==> src/rtl/player_executor_pkg.sv <==
// Shared game definitions: opcodes, move directions, player state enum and instruction layout.
// Also carries the clamped single-step position helper used by the mover.
package player_executor_pkg;

    localparam logic [3:0] OP_HPY = 4'd1;
    localparam logic [3:0] OP_DPY = 4'd2;
    localparam logic [3:0] OP_IDG = 4'd3;
    localparam logic [3:0] OP_SDG = 4'd4;
    localparam logic [3:0] OP_MOV = 4'd5;
    localparam logic [3:0] OP_SHP = 4'd6;

    localparam logic [7:0] DIR_UP    = 8'd0;
    localparam logic [7:0] DIR_LEFT  = 8'd1;
    localparam logic [7:0] DIR_DOWN  = 8'd2;
    localparam logic [7:0] DIR_RIGHT = 8'd3;

    typedef enum logic [1:0] {
        ST_IDLE   = 2'd0,
        ST_ALIVE  = 2'd1,
        ST_INVULN = 2'd2,
        ST_DEAD   = 2'd3
    } state_e;

    typedef struct packed {
        logic [3:0] op;
        logic [7:0] operand;
        logic [3:0] rsvd;
    } instr_t;

    // Evaluated in int so a step near either bound saturates instead of wrapping.
    function automatic logic [7:0] step_clamp(input logic [7:0] pos, input logic dec,
                                              input int step, input int lo, input int hi);
        int p;
        p = dec ? (int'(pos) - step) : (int'(pos) + step);
        if (p < lo) p = lo;
        if (p > hi) p = hi;
        return p[7:0];
    endfunction

endpackage

==> src/rtl/player_mover.sv <==
// Move-tick divider and clamped X/Y position registers.
// Latency: position updates on the cycle the divider reaches MOVE_DIV-1; no backpressure.
module player_mover
    import player_executor_pkg::*;
#(
    parameter int X_MIN    = 0,
    parameter int X_MAX    = 200,
    parameter int Y_MIN    = 0,
    parameter int Y_MAX    = 150,
    parameter int STEP     = 2,
    parameter int MOVE_DIV = 4
) (
    input  logic       clk,
    input  logic       rst_n,
    input  logic       i_init,
    input  logic       i_en,
    input  logic [7:0] i_dir,
    output logic [7:0] o_x,
    output logic [7:0] o_y
);

    logic [7:0] r_cnt;
    logic [7:0] r_x;
    logic [7:0] r_y;
    logic       w_tick;

    assign w_tick = i_en && (r_cnt == 8'(MOVE_DIV - 1));
    assign o_x    = r_x;
    assign o_y    = r_y;

    always_ff @(posedge clk or negedge rst_n) begin
        if (!rst_n) begin
            r_cnt <= 8'd0;
            r_x   <= 8'd0;
            r_y   <= 8'd0;
        end else if (i_init) begin
            r_cnt <= 8'd0;
            r_x   <= 8'((X_MIN + X_MAX) / 2);
            r_y   <= 8'((Y_MIN + Y_MAX) / 2);
        end else begin
            // Any gap in the move condition restarts the divider from zero.
            r_cnt <= (!i_en || w_tick) ? 8'd0 : r_cnt + 8'd1;
            if (w_tick) begin
                case (i_dir)
                    DIR_UP:    r_y <= step_clamp(r_y, 1'b1, STEP, Y_MIN, Y_MAX);
                    DIR_LEFT:  r_x <= step_clamp(r_x, 1'b1, STEP, X_MIN, X_MAX);
                    DIR_DOWN:  r_y <= step_clamp(r_y, 1'b0, STEP, Y_MIN, Y_MAX);
                    DIR_RIGHT: r_x <= step_clamp(r_x, 1'b0, STEP, X_MIN, X_MAX);
                    default:   ;
                endcase
            end
        end
    end

endmodule

==> src/rtl/player_executor.sv <==
// Executes player instruction words: heal/damage/set-HP once per distinct word, init and move while held.
// Latency: one cycle from instruction to registered outputs; no backpressure, input sampled every cycle.
module player_executor
    import player_executor_pkg::*;
#(
    parameter int MAX_HP   = 100,
    parameter int X_MIN    = 0,
    parameter int X_MAX    = 200,
    parameter int Y_MIN    = 0,
    parameter int Y_MAX    = 150,
    parameter int STEP     = 2,
    parameter int MOVE_DIV = 4,
    parameter int IFRAME   = 16
) (
    input  logic        clk,
    input  logic        rst_n,
    input  logic [15:0] playerInstruction,
    input  logic        isMove,
    output logic [7:0]  playerX,
    output logic [7:0]  playerY,
    output logic [7:0]  playerHP,
    output logic        isDeath,
    output logic        dmgApplied,
    output logic        invuln
);

    localparam logic [7:0] HP_MAX8  = 8'(MAX_HP);
    localparam logic [7:0] IFR_LOAD = 8'(IFRAME - 1);

    instr_t     w_instr;
    instr_t     r_last;
    logic       r_armed;
    state_e     r_state;
    state_e     w_state_nxt;
    logic [7:0] r_hp;
    logic [7:0] w_hp_nxt;
    logic [7:0] r_ifr;
    logic [7:0] w_ifr_nxt;
    logic       r_dmg;
    logic       w_new;
    logic       w_live;
    logic       w_idg;
    logic       w_hpy;
    logic       w_dpy;
    logic       w_shp;
    logic       w_mov;
    logic [8:0] w_heal_sum;
    logic [7:0] w_dmg_hp;

    assign w_instr = playerInstruction;
    // r_armed blocks execution in the first clock after reset release.
    assign w_new   = r_armed && (w_instr != r_last);
    assign w_live  = (r_state == ST_ALIVE) || (r_state == ST_INVULN);
    assign w_idg   = r_armed && (w_instr.op == OP_IDG);
    assign w_hpy   = w_new && (w_instr.op == OP_HPY) && w_live;
    assign w_dpy   = w_new && (w_instr.op == OP_DPY) && (r_state == ST_ALIVE);
    assign w_shp   = w_new && (w_instr.op == OP_SHP) && w_live;
    assign w_mov   = r_armed && (w_instr.op == OP_MOV) && isMove && w_live;

    assign w_heal_sum = {1'b0, r_hp} + {1'b0, w_instr.operand};
    assign w_dmg_hp   = (r_hp > w_instr.operand) ? (r_hp - w_instr.operand) : 8'd0;

    always_ff @(posedge clk or negedge rst_n) begin
        if (!rst_n) r_state <= ST_IDLE;
        else        r_state <= w_state_nxt;
    end

    always_comb begin
        w_state_nxt = r_state;
        if (w_idg)                                   w_state_nxt = ST_ALIVE;
        else if (w_dpy)                              w_state_nxt = (w_dmg_hp == 8'd0) ? ST_DEAD : ST_INVULN;
        else if (w_shp && w_instr.operand == 8'd0)   w_state_nxt = ST_DEAD;
        else if (r_state == ST_INVULN && r_ifr == 8'd0) w_state_nxt = ST_ALIVE;
    end

    always_comb begin
        w_hp_nxt = r_hp;
        if (w_idg)      w_hp_nxt = HP_MAX8;
        else if (w_dpy) w_hp_nxt = w_dmg_hp;
        else if (w_shp) w_hp_nxt = (w_instr.operand > HP_MAX8) ? HP_MAX8 : w_instr.operand;
        else if (w_hpy) w_hp_nxt = (w_heal_sum > {1'b0, HP_MAX8}) ? HP_MAX8 : w_heal_sum[7:0];

        w_ifr_nxt = 8'd0;
        if (w_dpy && w_state_nxt == ST_INVULN)                     w_ifr_nxt = IFR_LOAD;
        else if (r_state == ST_INVULN && w_state_nxt == ST_INVULN) w_ifr_nxt = r_ifr - 8'd1;
    end

    always_ff @(posedge clk or negedge rst_n) begin
        if (!rst_n) begin
            r_last  <= '0;
            r_armed <= 1'b0;
            r_hp    <= 8'd0;
            r_ifr   <= 8'd0;
            r_dmg   <= 1'b0;
        end else begin
            r_last  <= w_instr;
            r_armed <= 1'b1;
            r_hp    <= w_hp_nxt;
            r_ifr   <= w_ifr_nxt;
            r_dmg   <= w_dpy;
        end
    end

    player_mover #(
        .X_MIN    (X_MIN),
        .X_MAX    (X_MAX),
        .Y_MIN    (Y_MIN),
        .Y_MAX    (Y_MAX),
        .STEP     (STEP),
        .MOVE_DIV (MOVE_DIV)
    ) u_mover (
        .clk    (clk),
        .rst_n  (rst_n),
        .i_init (w_idg),
        .i_en   (w_mov),
        .i_dir  (w_instr.operand),
        .o_x    (playerX),
        .o_y    (playerY)
    );

    assign playerHP   = r_hp;
    assign isDeath    = (r_state == ST_DEAD);
    assign invuln     = (r_state == ST_INVULN);
    assign dmgApplied = r_dmg;

endmodule

==> config.mk <==
export PLATFORM = asap7
export DESIGN_NAME = player_executor
export DESIGN_NICKNAME = d
export VERILOG_FILES = /design/src/rtl/player_executor_pkg.sv /design/src/rtl/player_mover.sv /design/src/rtl/player_executor.sv
export SDC_FILE = /design/constraint.sdc
export NUM_CORES = 1
export LEC_CHECK = 0
export ABC_AREA = 1
export BUFFER_PORTS_ARGS = -buffer_cell BUFx2_ASAP7_75t_R
export CAP_MARGIN = 20
export CELL_PAD_IN_SITES_DETAIL_PLACEMENT = 1
export CELL_PAD_IN_SITES_GLOBAL_PLACEMENT = 2
export CORE_ASPECT_RATIO = 0.8
export CORE_MARGIN = 1
export CORE_UTILIZATION = 43
export CORNER = TC
export CTS_BUF_LIST = BUFx8_ASAP7_75t_R BUFx16f_ASAP7_75t_R
export CTS_CLUSTER_DIAMETER = 15
export DETAILED_ROUTE_END_ITERATION = 10
export PLACE_DENSITY = 0.95
export REMOVE_ABC_BUFFERS = 1
export SKIP_LAST_GASP = 1
export SLEW_MARGIN = 5
export SYNTH_ARGS = -nofsm -noshare
export SYNTH_HDL_FRONTEND = slang
export SYNTH_SLANG_ARGS = --single-unit
export TNS_END_PERCENT = 1
==> constraint.sdc <==
# times in ps, capacitances in fF
create_clock -name clk -period 720 [get_ports clk]
set_input_delay 72 -clock clk [delete_from_list [all_inputs] [get_ports clk]]
set_output_delay 72 -clock clk [all_outputs]
set_load 1 [all_outputs]
==> metrics.md, run 1 <==
| Metric | Value |
|---|---|
| Combinational share of power | 0.431 |
| Fillers | about 1.1k |
| RSZ-0062 raised after global routing | false |
| Fin crit share | 0.627 |
| Yosys warnings | 1 |
| Worst Skew | around 3 ps |
| Xor and xnor area share after synthesis | 0.0949 |
| Post-Syn Area per Cell | around 0.13 um^2 |
| Cell taking the most area after synthesis | DFFASRHQNx1 |
| Req. time, crit path | 751 ps |
| Sw frac | 0.409 |
| Compound-Gate Fraction of Synth Area | 0.185 |
| Int Power | around 0.19 mW |
| Synth Instances | approximately 560 |
| CP Max Fanout | 5 |
| Num rows | between 40 and 50 |
| Clk pwr share | 0.273 |
| Share of cells above drive strength 1 | 0.245 |
| Global-route wire length before repair | about 2400 um |
| Outcome | finished clean |
| Asr flop ratio synth | 1.00 |
| VDD IR max | around 1.3 mV |
| Number of vias per cell | between 6 and 7 |
| Post-route DRC | 0 |
| Register Area | roughly 23 um^2 |
| Post-DP HPWL | between 1000 and 1500 um |
| Congestion Overflow GR | 0 |
| Fmax | 2220 MHz |
| WL/cell | just under 2 um |
| Top cells by area, synth | DFFASRHQNx1 (32%), NAND2x1 (9.2%), NOR2x1 (8.2%), OAI21x1 (6.4%), XOR2x2 (6.0%) |
| Simple-Gate Fraction of Synth Area | 0.311 |
| Multi-input logic area | approximately 43 um^2 |
| Total GRT Usage | 0.0842 |
| Via count | 4928 |
| Maxcap violations | 0 |
| Core Footprint | 163 um^2 |
| Seq cells post-synth | 60 |
| Placer Congestion | roughly 0.55 |
| Initial Util | 0.439 |
| Worst Hold Class | input pin to flop |
| Top cell type's share of synthesized area | 0.318 |
| Crit. End Element | flop |
| Hold buffers post-CTS | 0 |
| Slew headroom | 0.341 |
| Clk sinks | 60 |
| Post-Syn Area | between 70 and 80 um^2 |
| Slew Limit Fails | 0 |
| CP Launch Type | flop |
| Post-CTS Setup Bufs | 0 |
| Worst path arrival time | 482 ps |
| Critical path class | flop to flop |
| Setup-failing EPs final | 0 |
| Ys flop type | DFFASRHQNx1 |
| Die ar. | 222 um^2 |
| Fin Setup TNS | 0 ps |
| IO buf count | 45 |
| Clock-pin slew on the worst setup and hold paths | between 10 and 15 ps |
| Sequential area share after synthesis | 0.318 |
| DIE WIDTH | 16.4 um |
| Post-Layout Cell Count | ~750 |
| CTS resizes | 0 |
| Synthesized-area fraction occupied by adder cells | 0.0122 |
| Clk buf depth | 2 |
| Iter 0 DRT Violations | 85 |
| Distinct cell type count after synthesis | 39 |
| Reg power frac | 0.296 |
| Largest net degree at the start of global routing | 61 |
| Root buffer cell | BUFx8 |
| Worst Max-Slew Pin Slew | about 210 ps |
| Die Y | 13.5 um |
| Vias in the first global route | approximately 5k |
| Final Critical Period | around 450 ps |
| Ports | 46 |
| P_sw | 0.134 mW |
| TritonRoute pass-1 iters | 2 |
| Largest family of logic cells by synthesized area | simple AND/OR/NAND/NOR gates |
| DP Cell Count | about 730 |
| Pwr dens | approximately 4100 nW/um^2 |
| Clock latency on the worst-skew pair | roughly 53 ps |
| Tot Pwr | between 0.3 and 0.4 mW |
| Post-route ant nets | 0 |
| Final Hold Fails | 0 |
| # nets final | 682 |
| Leakage | 60.0 nW |
| CTS tree | done |
| Hold slack | about 23 ps |
| Antenna diode count | 0 |
| H-tree depth | 3 |
| Total CTS buffers | 9 |
| Detailed Route WL | roughly 1500 um |
| Area delta synth->final | 12.5% |
cells in the final DEF (no fill, tap or decap), types with 6 or more instances in the layout:
cell type,instances
XNOR2x2,11
AOI22x1,7
OR3x1,15
AND3x1,20
NOR2x1,67
AND2x2,21
INVx2,8
BUFx8,10
OAI22x1,6
AOI21x1,30
AO21x1,17
OAI21x1,39
INVx1,81
BUFx2,45
NAND2x2,10
OA21x2,10
XOR2x2,27
TIEHIx1,61
NAND2x1,75
DFFASRHQNx1,60
NAND3x1,6
kinds of logic after synthesis:
| logic type | count (synthesis) |
|---|---|
| AND/OR/NAND/NOR | 233 |
| AO/OA/AOI/OAI | 115 |
| buffers and inverters | 100 |
| flip-flops | 60 |
| XOR/XNOR | 42 |
| adder cells (fa/ha/maj) | 5 |
| other | 1 |
final cells by class:
type,instances,area share
timing repair buffer,46,0.0418
sequential,60,0.283
clock inverter,6,0.00471
tie,61,0.0331
inverter,87,0.0489
tap,84,0.0304
clock buffer,10,0.0217
multi-input combinational,395,0.537
stage by stage:
step | utilization | setup WS (ps) | area, um^2
3_5_place_dp | 0.481 | 211 | 78.4
3_3_place_gp | 0.481 | 225 | 78.4
4_1_cts | 0.494 | 267 | 80.5
6_report | 0.494 | 269 | 80.5
5_1_grt | 0.494 | 250 | 80.5
2_1_floorplan | - | 297 | 72.6
worst max-delay path: stages, from the launching register on:
cell,delay (ps)
DFFASRHQNx1,68
INVx1,31
NAND2x1,22
FAx1,42
MAJx2,36
AOI21x1,12
OR2x2,26
AO22x1,29
FAx1,66
OAI21x1,18
OAI21x1,27
OAI21x1,20
AOI21x1,13
OAI21x1,15
cells in the mapped netlist, types with 3 or more instances:
library cell,n
AND2x2,21
NOR2x2,4
INVx1,79
XNOR2x2,11
OA21x2,10
NOR2x1,67
XNOR2x1,4
AOI22x1,7
INVx2,7
OR2x2,5
AOI21x1,30
AND3x1,20
NAND2x2,10
BUFx2,5
NAND3x1,6
OR3x1,15
NAND2x1,75
DFFASRHQNx1,60
XOR2x2,27
OAI21x1,39
AO21x1,17
BUFx6f,7
FAx1,3
OAI22x1,6
sequential cells by signal, indices dropped and copies added, names as in the netlist:
| name | cells |
|---|---|
| r_ifr | 8 |
| u_mover.r_cnt | 8 |
| r_armed | 1 |
| r_state | 2 |
| u_mover.o_x | 8 |
| u_mover.o_y | 8 |
| playerHP | 8 |
| r_last | 16 |
| dmgApplied | 1 |
worst paths after layout:
kind | startpoint | endpoint | slack (ps) | depth (start not counted)
max | playerHP[0] | playerHP[1] | 269 | 13
min | playerInstruction[2] | r_last[2] | 23 | 1
max reg2reg | playerHP[0] | playerHP[1] | 269 | 13
min reg2reg | u_mover.o_y[0] | u_mover.o_y[0] | 61 | 1
max in group asynchronous | rst_n | r_last[2] | 603 | 2
min in group asynchronous | rst_n | r_ifr[2] | 57 | 2
power groups by stage:
stage	combinational [mW]	clock, mW	sequential, mW
floorplan	0.117	0	0.0968
global placement	0.140	0	0.0985
detailed placement	0.142	0	0.0988
CTS	0.143	0.0913	0.0973
global route	0.150	0.0945	0.0982
finish	0.142	0.0896	0.0971
metal layers:
layer | track usage | up-vias | wire, um
M4 | 0.0247 | 29 | 95
M6 | 0 | 0 | 0
M3 | 0.175 | 195 | 738
M5 | 0.0150 | 0 | 27
M7 | 0 | - | 0
M1 | - | 1897 | -
M2 | 0.194 | 2807 | 595
No activity file was read; power rests on OpenSTA's default activity.
==> run 2, diff against run 1 <==
--- a/config.mk
+++ b/config.mk
@@ -12,12 +12,12 @@
 export CELL_PAD_IN_SITES_GLOBAL_PLACEMENT = 2
 export CORE_ASPECT_RATIO = 0.8
 export CORE_MARGIN = 1
-export CORE_UTILIZATION = 43
+export CORE_UTILIZATION = 36
 export CORNER = TC
 export CTS_BUF_LIST = BUFx8_ASAP7_75t_R BUFx16f_ASAP7_75t_R
 export CTS_CLUSTER_DIAMETER = 15
 export DETAILED_ROUTE_END_ITERATION = 10
-export PLACE_DENSITY = 0.95
+export PLACE_DENSITY = 0.89
 export REMOVE_ABC_BUFFERS = 1
 export SKIP_LAST_GASP = 1
 export SLEW_MARGIN = 5
==> constraint.sdc (replaced) <==
# times in ps, capacitances in fF
create_clock -name clk -period 391 [get_ports clk]
set_input_delay 39.1 -clock clk [delete_from_list [all_inputs] [get_ports clk]]
set_output_delay 39.1 -clock clk [all_outputs]
set_load 1 [all_outputs]
==> run 2 against run 1 <==
  * The run now ends with negative setup slack unresolved
  * Global-route usage is 0.80 points lower
  * Worst setup slack lost 280 ps
  * Sequential power grew 79%
  * Clock power is 91% higher
  * Final cell count up 6.0%
  * Maximum frequency rose by 13%
  * Sequential cell count did not move
  * Core utilization down 6.4 points
  * Critical path type unchanged
  * Critical endpoint is now playerHP[3]
  * Largest cell class unchanged
==> metrics.md, run 2 (synthesis gave the netlist of run 1 again) <==
| Metric | Value |
|---|---|
| Outcome | finished, violations left (was finished clean) |
| Failing checks | negative setup slack |
| Crit. End Element | flop (unchanged) |
| Total GRT Usage | 0.0761 (was 0.0842) |
| Multi-input logic area | 43.2 um^2 (unchanged) |
| Post-route ant nets | 0 (unchanged) |
| IO buf count | 45 (unchanged) |
| Worst Max-Slew Pin Slew | 142 ps (was 211 ps) |
| Area delta synth->final | 17.3% (was 12.5%) |
| TritonRoute pass-1 iters | 4 (was 2) |
| Total CTS buffers | 9 (unchanged) |
| Req. time, crit path | 425 ps (was 751 ps) |
| Detailed Route WL | 1570 um (was 1460 um) |
| Initial Util | 0.367 (was 0.439) |
| Worst Hold Class | input pin to flop (unchanged) |
| Largest net degree at the start of global routing | 46 (was 61) |
| Reg2Reg Setup Slack | -8 ps (was 269 ps) |
| Via count | 5165 (was 4928) |
| Worst Skew | 3.70 ps (was 2.99 ps) |
| Critical Path End | playerHP[3] (was playerHP[1]) |
| Sw frac | 0.399 (was 0.409) |
| Flip-flop count of the largest register after layout | 16 (unchanged) |
| Placer Congestion | 0.583 (was 0.547) |
| Fmax | 2510 MHz (was 2220 MHz) |
| Hold slack | 3.22 ps (was 22.7 ps) |
| Maxcap violations | 0 (unchanged) |
| Design Area, Final | 84.0 um^2 (was 80.5 um^2) |
| Reg power frac | 0.275 (was 0.296) |
| Commonest non-fill, non-tap cell in the layout | INVx1 (unchanged) |
| DRT M2 WL | 667 um (was 595 um) |
| Critical R2R Capture | playerHP[3] (was playerHP[1]) |
| Setup ws final | -8.07 ps (was 269 ps) |
| Pwr dens | 7530 nW/um^2 (was 4080 nW/um^2) |
| Setup crit start | playerHP[0] (unchanged) |
| Congestion Overflow GR | 0 (unchanged) |
| Slew headroom | 0.555 (was 0.341) |
| Critical path class | flop to flop (unchanged) |
| Clock-pin slew on the worst setup and hold paths | 14 ps (was 15 ps) |
| Fin Setup TNS | -27.9 ps (was 0 ps) |
| P_sw | 0.253 mW (was 0.134 mW) |
| CP Max Fanout | 5 (unchanged) |
| Global-route wire length before repair | 2530 um (was 2380 um) |
| Most frequent cells in the layout | INVx1 (79), NAND2x1 (75), NOR2x1 (67) (was INVx1 (81), NAND2x1 (75), NOR2x1 (67)) |
| Die ar. | 260 um^2 (was 222 um^2) |
| CP Launch Type | flop (unchanged) |
| Worst R2R Path Depth | 14 (was 13) |
| DIE WIDTH | 17.8 um (was 16.4 um) |
| Fin crit share | 1.02 (was 0.627) |
| CTS resizes | 0 (unchanged) |
| Clock latency on the worst-skew pair | 54 ps (was 53 ps) |
| M3 WL | 753 um (was 738 um) |
| Clk pwr share | 0.271 (was 0.273) |
| Register Area | 22.7 um^2 (unchanged) |
| Placement Cell Area | 80.6 um^2 (was 78.4 um^2) |
| Final Core Density | 0.430 (was 0.494) |
| Wire length on M4 | 115 um (was 95 um) |
| Tot Pwr | 0.633 mW (was 0.328 mW) |
| Core Footprint | 195 um^2 (was 163 um^2) |
| Final Critical Period | 399 ps (was 451 ps) |
| VDD IR max | 2.16 mV (was 1.30 mV) |
| Antenna diode count | 0 (unchanged) |
| Post-DP HPWL | 1260 um (was 1160 um) |
| Slew Limit Fails | 0 (unchanged) |
| Die Y | 14.6 um (was 13.5 um) |
| Int Power | 0.380 mW (was 0.194 mW) |
| Final Hold Fails | 0 (unchanged) |
| Worst path arrival time | 433 ps (was 482 ps) |
| Share of cells above drive strength 1 | 0.288 (was 0.245) |
| Setup-failing EPs final | 4 (was 0) |
| # nets final | 720 (was 682) |
| Root buffer cell | BUFx8 (unchanged) |
| Largest Register | r_last (unchanged) |
| H-tree depth | 3 (unchanged) |
| RSZ-0062 raised after global routing | true (was false) |
| WL/cell | 1.97 um (was 1.95 um) |
| Iter 0 DRT Violations | 113 (was 85) |
| Combinational share of power | 0.454 (was 0.431) |
| CTS tree | done (unchanged) |
| Number of vias per cell | 6.51 (was 6.58) |
| Leakage | 65.2 nW (was 60.0 nW) |
| Num rows | 46 (was 42) |
| Clk sinks | 60 (unchanged) |
| Vias in the first global route | 5091 (was 4897) |
| Ports | 46 (unchanged) |
| Fillers | 1285 (was 1128) |
| Clk buf depth | 2 (unchanged) |
| Post-route DRC | 0 (unchanged) |
| RR Startpoint | playerHP[0] (unchanged) |
[run 2: cell types whose count changed in the layout (fill, tap and decap cells not counted)]
cell / delta
BUFx2: +11
BUFx3: +27
BUFx8: +1
INVx1: -2
[run 2: worst min-delay path by stage]
stage	from	to	slack, ps	cells after the start
finish	playerInstruction[11]	r_last[11]	3	1
global route	playerInstruction[11]	r_last[11]	0.3	1
CTS	playerInstruction[11]	r_last[11]	0.1	1
detailed placement	playerInstruction[3]	r_last[3]	47	1
global placement	playerInstruction[1]	r_last[1]	47	1
floorplan	rst_n	dmgApplied	18	0
[run 2: cell type report]
| type | count | area share |
|---|---|---|
| Timing Repair Buffer | 84 | 0.0778 |
| Tie cell | 61 | 0.0318 |
| Sequential cell | 60 | 0.271 |
| Inverter | 87 | 0.0469 |
| Clock inverter | 4 | 0.00347 |
| Multi-Input combinational cell | 395 | 0.514 |
| Tap cell | 92 | 0.0319 |
| Clock buffer | 11 | 0.0229 |
[run 2: what timing repair did]
action,in CTS,in global routing
endpoints found under the setup margin,6,7
setup buffers,3,1
hold endpoints to repair,25,0
pin swaps,4,3
hold buffers,11,0
gates cloned,0,0
[run 2: worst max-delay path, stage by stage (launching register included)]
cell         delay (ps)
DFFASRHQNx1          60
INVx1                19
NAND2x1              17
FAx1                 30
MAJx2                33
AOI21x1              14
OR2x2                25
AO22x1               29
FAx1                 42
BUFx3                26
OAI21x1               8
OAI21x1              25
OAI21x1              20
AOI21x1              13
OAI21x1              15
[run 2: layer usage]
| metal | up-vias | part of all wire | global-route usage |
|---|---|---|---|
| M1 | 1970 | - | - |
| M2 | 2944 | 0.43 | 0.179 |
| M3 | 220 | 0.48 | 0.151 |
| M4 | 31 | 0.073 | 0.0204 |
| M5 | 0 | 0.020 | 0.0185 |
| M6 | 0 | 0 | 0 |
| M7 | - | 0 | 0 |
[run 2: per-stage QoR]
step,worst slack [ps],std cells
global placement,-15.8,764
CTS,-9.06,793
finish,-8.07,794
detailed placement,-25.0,764
floorplan,-32.3,603
global route,-23.2,794
[run 2: power by group through the flow]
stage / registers [mW] / clock network, mW / logic, mW
after floorplan: 0.178 / 0 / 0.216
after global placement: 0.176 / 0 / 0.279
after detailed placement: 0.177 / 0 / 0.283
after CTS: 0.174 / 0.174 / 0.288
after global routing: 0.175 / 0.181 / 0.303
final: 0.174 / 0.171 / 0.287
==> run 3, diff against run 2 <==
--- a/config.mk
+++ b/config.mk
@@ -10,11 +10,10 @@
 export CAP_MARGIN = 20
 export CELL_PAD_IN_SITES_DETAIL_PLACEMENT = 1
 export CELL_PAD_IN_SITES_GLOBAL_PLACEMENT = 2
-export CORE_ASPECT_RATIO = 0.8
+export CORE_ASPECT_RATIO = 2
 export CORE_MARGIN = 1
 export CORE_UTILIZATION = 36
 export CORNER = TC
-export CTS_BUF_LIST = BUFx8_ASAP7_75t_R BUFx16f_ASAP7_75t_R
 export CTS_CLUSTER_DIAMETER = 15
 export DETAILED_ROUTE_END_ITERATION = 10
 export PLACE_DENSITY = 0.89
==> run 3 against run 2 <==
  * The run still ends with negative setup slack unresolved
  * Design area grew 2.7%
  * Worst setup slack got worse by 23 ps
  * First-iteration DRC count shrank 8.0%
  * Clock skew rose by 0.61 ps
  * Critical endpoint is now playerHP[2]
  * Highest routed layer unchanged
==> metrics.md, run 3 (synthesis gave the netlist of run 1 again) <==
| Metric | Value |
|---|---|
| Outcome | finished, violations left (unchanged) |
| Failing checks | negative setup slack (unchanged) |
| Num rows | 73 (was 46) |
| Critical path class | flop to flop (unchanged) |
| CP Max Fanout | 5 (unchanged) |
| Most frequent cells in the layout | INVx1 (79), NAND2x1 (75), NOR2x1 (67), BUFx2 (67), TIEHIx1 (61) (was INVx1 (79), NAND2x1 (75), NOR2x1 (67)) |
| Worst path arrival time | 469 ps (was 433 ps) |
| Ports | 46 (unchanged) |
| Worst R2R Path Depth | 14 (unchanged) |
| Vias in the first global route | 5281 (was 5091) |
| Setup ws final | -31.1 ps (was -8.07 ps) |
| Largest net degree at the start of global routing | 61 (was 46) |
| Number of vias per cell | 5.96 (was 6.51) |
| Worst Skew | 4.32 ps (was 3.70 ps) |
| Post-route DRC | 0 (unchanged) |
| RSZ-0062 raised after global routing | true (unchanged) |
| Iter 0 DRT Violations | 104 (was 113) |
| Flip-flop count of the largest register after layout | 16 (unchanged) |
| TritonRoute pass-1 iters | 4 (unchanged) |
| CTS tree | done (unchanged) |
| Slew headroom | 0.356 (was 0.555) |
| Largest Register | r_last (unchanged) |
| Total CTS buffers | 9 (unchanged) |
| Critical path cell sequence | INVx1 -> NAND2x1 -> FAx1 -> MAJx2 -> AOI21x1 -> OR2x2 -> AO22x2 -> FAx1 -> BUFx3 -> OAI21x1 -> OAI21x1 -> BUFx3 -> OAI21x1 -> AOI21x1 (was INVx1 -> NAND2x1 -> FAx1 -> MAJx2 -> AOI21x1 -> OR2x2 -> AO22x1 -> FAx1 -> BUFx3 -> OAI21x1 -> OAI21x1 -> OAI21x1 -> AOI21x1 -> OAI21x1) |
| Leakage | 65.8 nW (was 65.2 nW) |
| Clk sinks | 60 (unchanged) |
| Congestion Overflow GR | 0 (unchanged) |
| Global-route wire length before repair | 2640 um (was 2530 um) |
| Core Footprint | 196 um^2 (was 195 um^2) |
| Commonest non-fill, non-tap cell in the layout | INVx1 (unchanged) |
| CP dominant cell by count | OAI21x1 (unchanged) |
| Critical R2R Capture | playerHP[2] (was playerHP[3]) |
| Worst Hold Launch | playerInstruction[7] (was playerInstruction[11]) |
| Die ar. | 263 um^2 (was 260 um^2) |
| Fmax | 2370 MHz (was 2510 MHz) |
| Top delay family on crit path | adder cells (was compound AO/OA/AOI/OAI gates) |
| Worst Hold Class | input pin to flop (unchanged) |
| Fin crit share | 1.08 (was 1.02) |
| Final Critical Period | 422 ps (was 399 ps) |
| Design Area, Final | 86.2 um^2 (was 84.0 um^2) |
| Slew Limit Fails | 0 (unchanged) |
| Setup-failing EPs final | 6 (was 4) |
| Die Y | 21.9 um (was 14.6 um) |
| RR Startpoint | playerHP[0] (unchanged) |
| Clock-pin slew on the worst setup and hold paths | 21 ps (was 14 ps) |
| Crit. End Element | flop (unchanged) |
| Via count | 5129 (was 5165) |
| Pwr dens | 7220 nW/um^2 (was 7530 nW/um^2) |
| Worst Max-Slew Pin Slew | 206 ps (was 142 ps) |
| Critical-path cell with the highest stage delay | DFFASRHQNx1 (unchanged) |
| Placement Cell Area | 82.1 um^2 (was 80.6 um^2) |
| Final Hold Fails | 0 (unchanged) |
| DIE WIDTH | 12.0 um (was 17.8 um) |
| Share of cells above drive strength 1 | 0.302 (was 0.288) |
| Post-DP HPWL | 1350 um (was 1260 um) |
| CP Launch Type | flop (unchanged) |
| Maxcap violations | 0 (unchanged) |
| Reg2Reg Setup Slack | -31 ps (was -8 ps) |
| Clock latency on the worst-skew pair | 63 ps (was 54 ps) |
| H-tree depth | 3 (unchanged) |
| Total GRT Usage | 0.0791 (was 0.0761) |
| Fillers | 1342 (was 1285) |
| CP Buf/Inv Count | 3 (was 2) |
| Post-route ant nets | 0 (unchanged) |
| Area delta synth->final | 20.5% (was 17.3%) |
| Placer Congestion | 0.553 (was 0.583) |
| Hold slack | 5.44 ps (was 3.22 ps) |
| Detailed Route WL | 1660 um (was 1570 um) |
| # nets final | 732 (was 720) |
| Root buffer cell | BUFx4 (was BUFx8) |
| Antenna diode count | 0 (unchanged) |
| Req. time, crit path | 438 ps (was 425 ps) |
| Hold path cells | 2 (was 1) |
| Initial Util | 0.366 (was 0.367) |
| VDD IR max | 2.16 mV (about the same) |
| End of the worst hold path | r_last[7] (was r_last[11]) |
| Worst path max stage delay | 64 ps (was 60 ps) |
| Clk buf depth | 2 (unchanged) |
| WL/cell | 1.92 um (was 1.97 um) |
| Register Area | 22.7 um^2 (unchanged) |
| IO buf count | 45 (unchanged) |
| Multi-input logic area | 43.2 um^2 (about the same) |
run 3: changes by cell type in the layout (fill, tap and decap cells not counted):
cell	delta
BUFx8	-7
INVx2	-1
AO22x1	-1
BUFx4	+9
INVx3	-1
BUFx2	+11
BUFx3	+1
BUFx10	+1
AO22x2	+1
run 3: metal layers:
layer  wire length (um)  up-vias  GRT usage
M7                    0        -          0
M6                    0        0          0
M5                   47        0     0.0266
M4                   56       41     0.0134
M3                 1030      147      0.200
M2                  523     2945      0.136
M1                    -     1996          -
run 3: repair_timing:
item	CTS	global route
endpoints found under the hold margin	14	0
hold buffers	22	0
setup buffers	2	4
gates resized for setup	0	1
setup endpoints to repair	7	7
pin swaps	3	9
run 3: worst max-delay path by stage:
stage / start / end / cells past startpoint
floorplan: playerHP[0] / playerHP[0] / 13
global placement: playerHP[0] / playerHP[0] / 14
detailed placement: playerHP[0] / playerHP[3] / 14
CTS: playerHP[0] / playerHP[3] / 14
global route: playerHP[0] / playerHP[3] / 14
finish: playerHP[0] / playerHP[2] / 14
run 3: layout make-up:
type	instances	area share
tap	146	0.0494
timing repair buffer	96	0.0861
inverter	87	0.0456
clock buffer	14	0.0211
sequential	60	0.264
multi-input combinational	395	0.501
clock inverter	2	0.00186
tie	61	0.0309
run 3: worst reg2reg max path: stages (launching register included):
cell	delay, ps
DFFASRHQNx1	64
INVx1	20
NAND2x1	18
FAx1	40
MAJx2	36
AOI21x1	12
OR2x2	25
AO22x2	27
FAx1	38
BUFx3	27
OAI21x1	12
OAI21x1	35
BUFx3	31
OAI21x1	10
AOI21x1	13
run 3: where the power goes:
part	switching, mW	internal (mW)
logic	0.162	0.132
registers	0.0198	0.152
clock network	0.0693	0.0879
run 3: metrics by stage:
stage	TNS (ps)	total power [mW]	util	std cells	setup slack, ps
floorplan	-163	0.394	-	603	-32.3
global placement	-128	0.457	0.419	817	-27.9
detailed placement	-196	0.462	0.419	817	-37.8
CTS	-115	0.624	0.439	857	-26.3
global route	-189	0.647	0.440	861	-37.3
finish	-127	0.623	0.440	861	-31.1
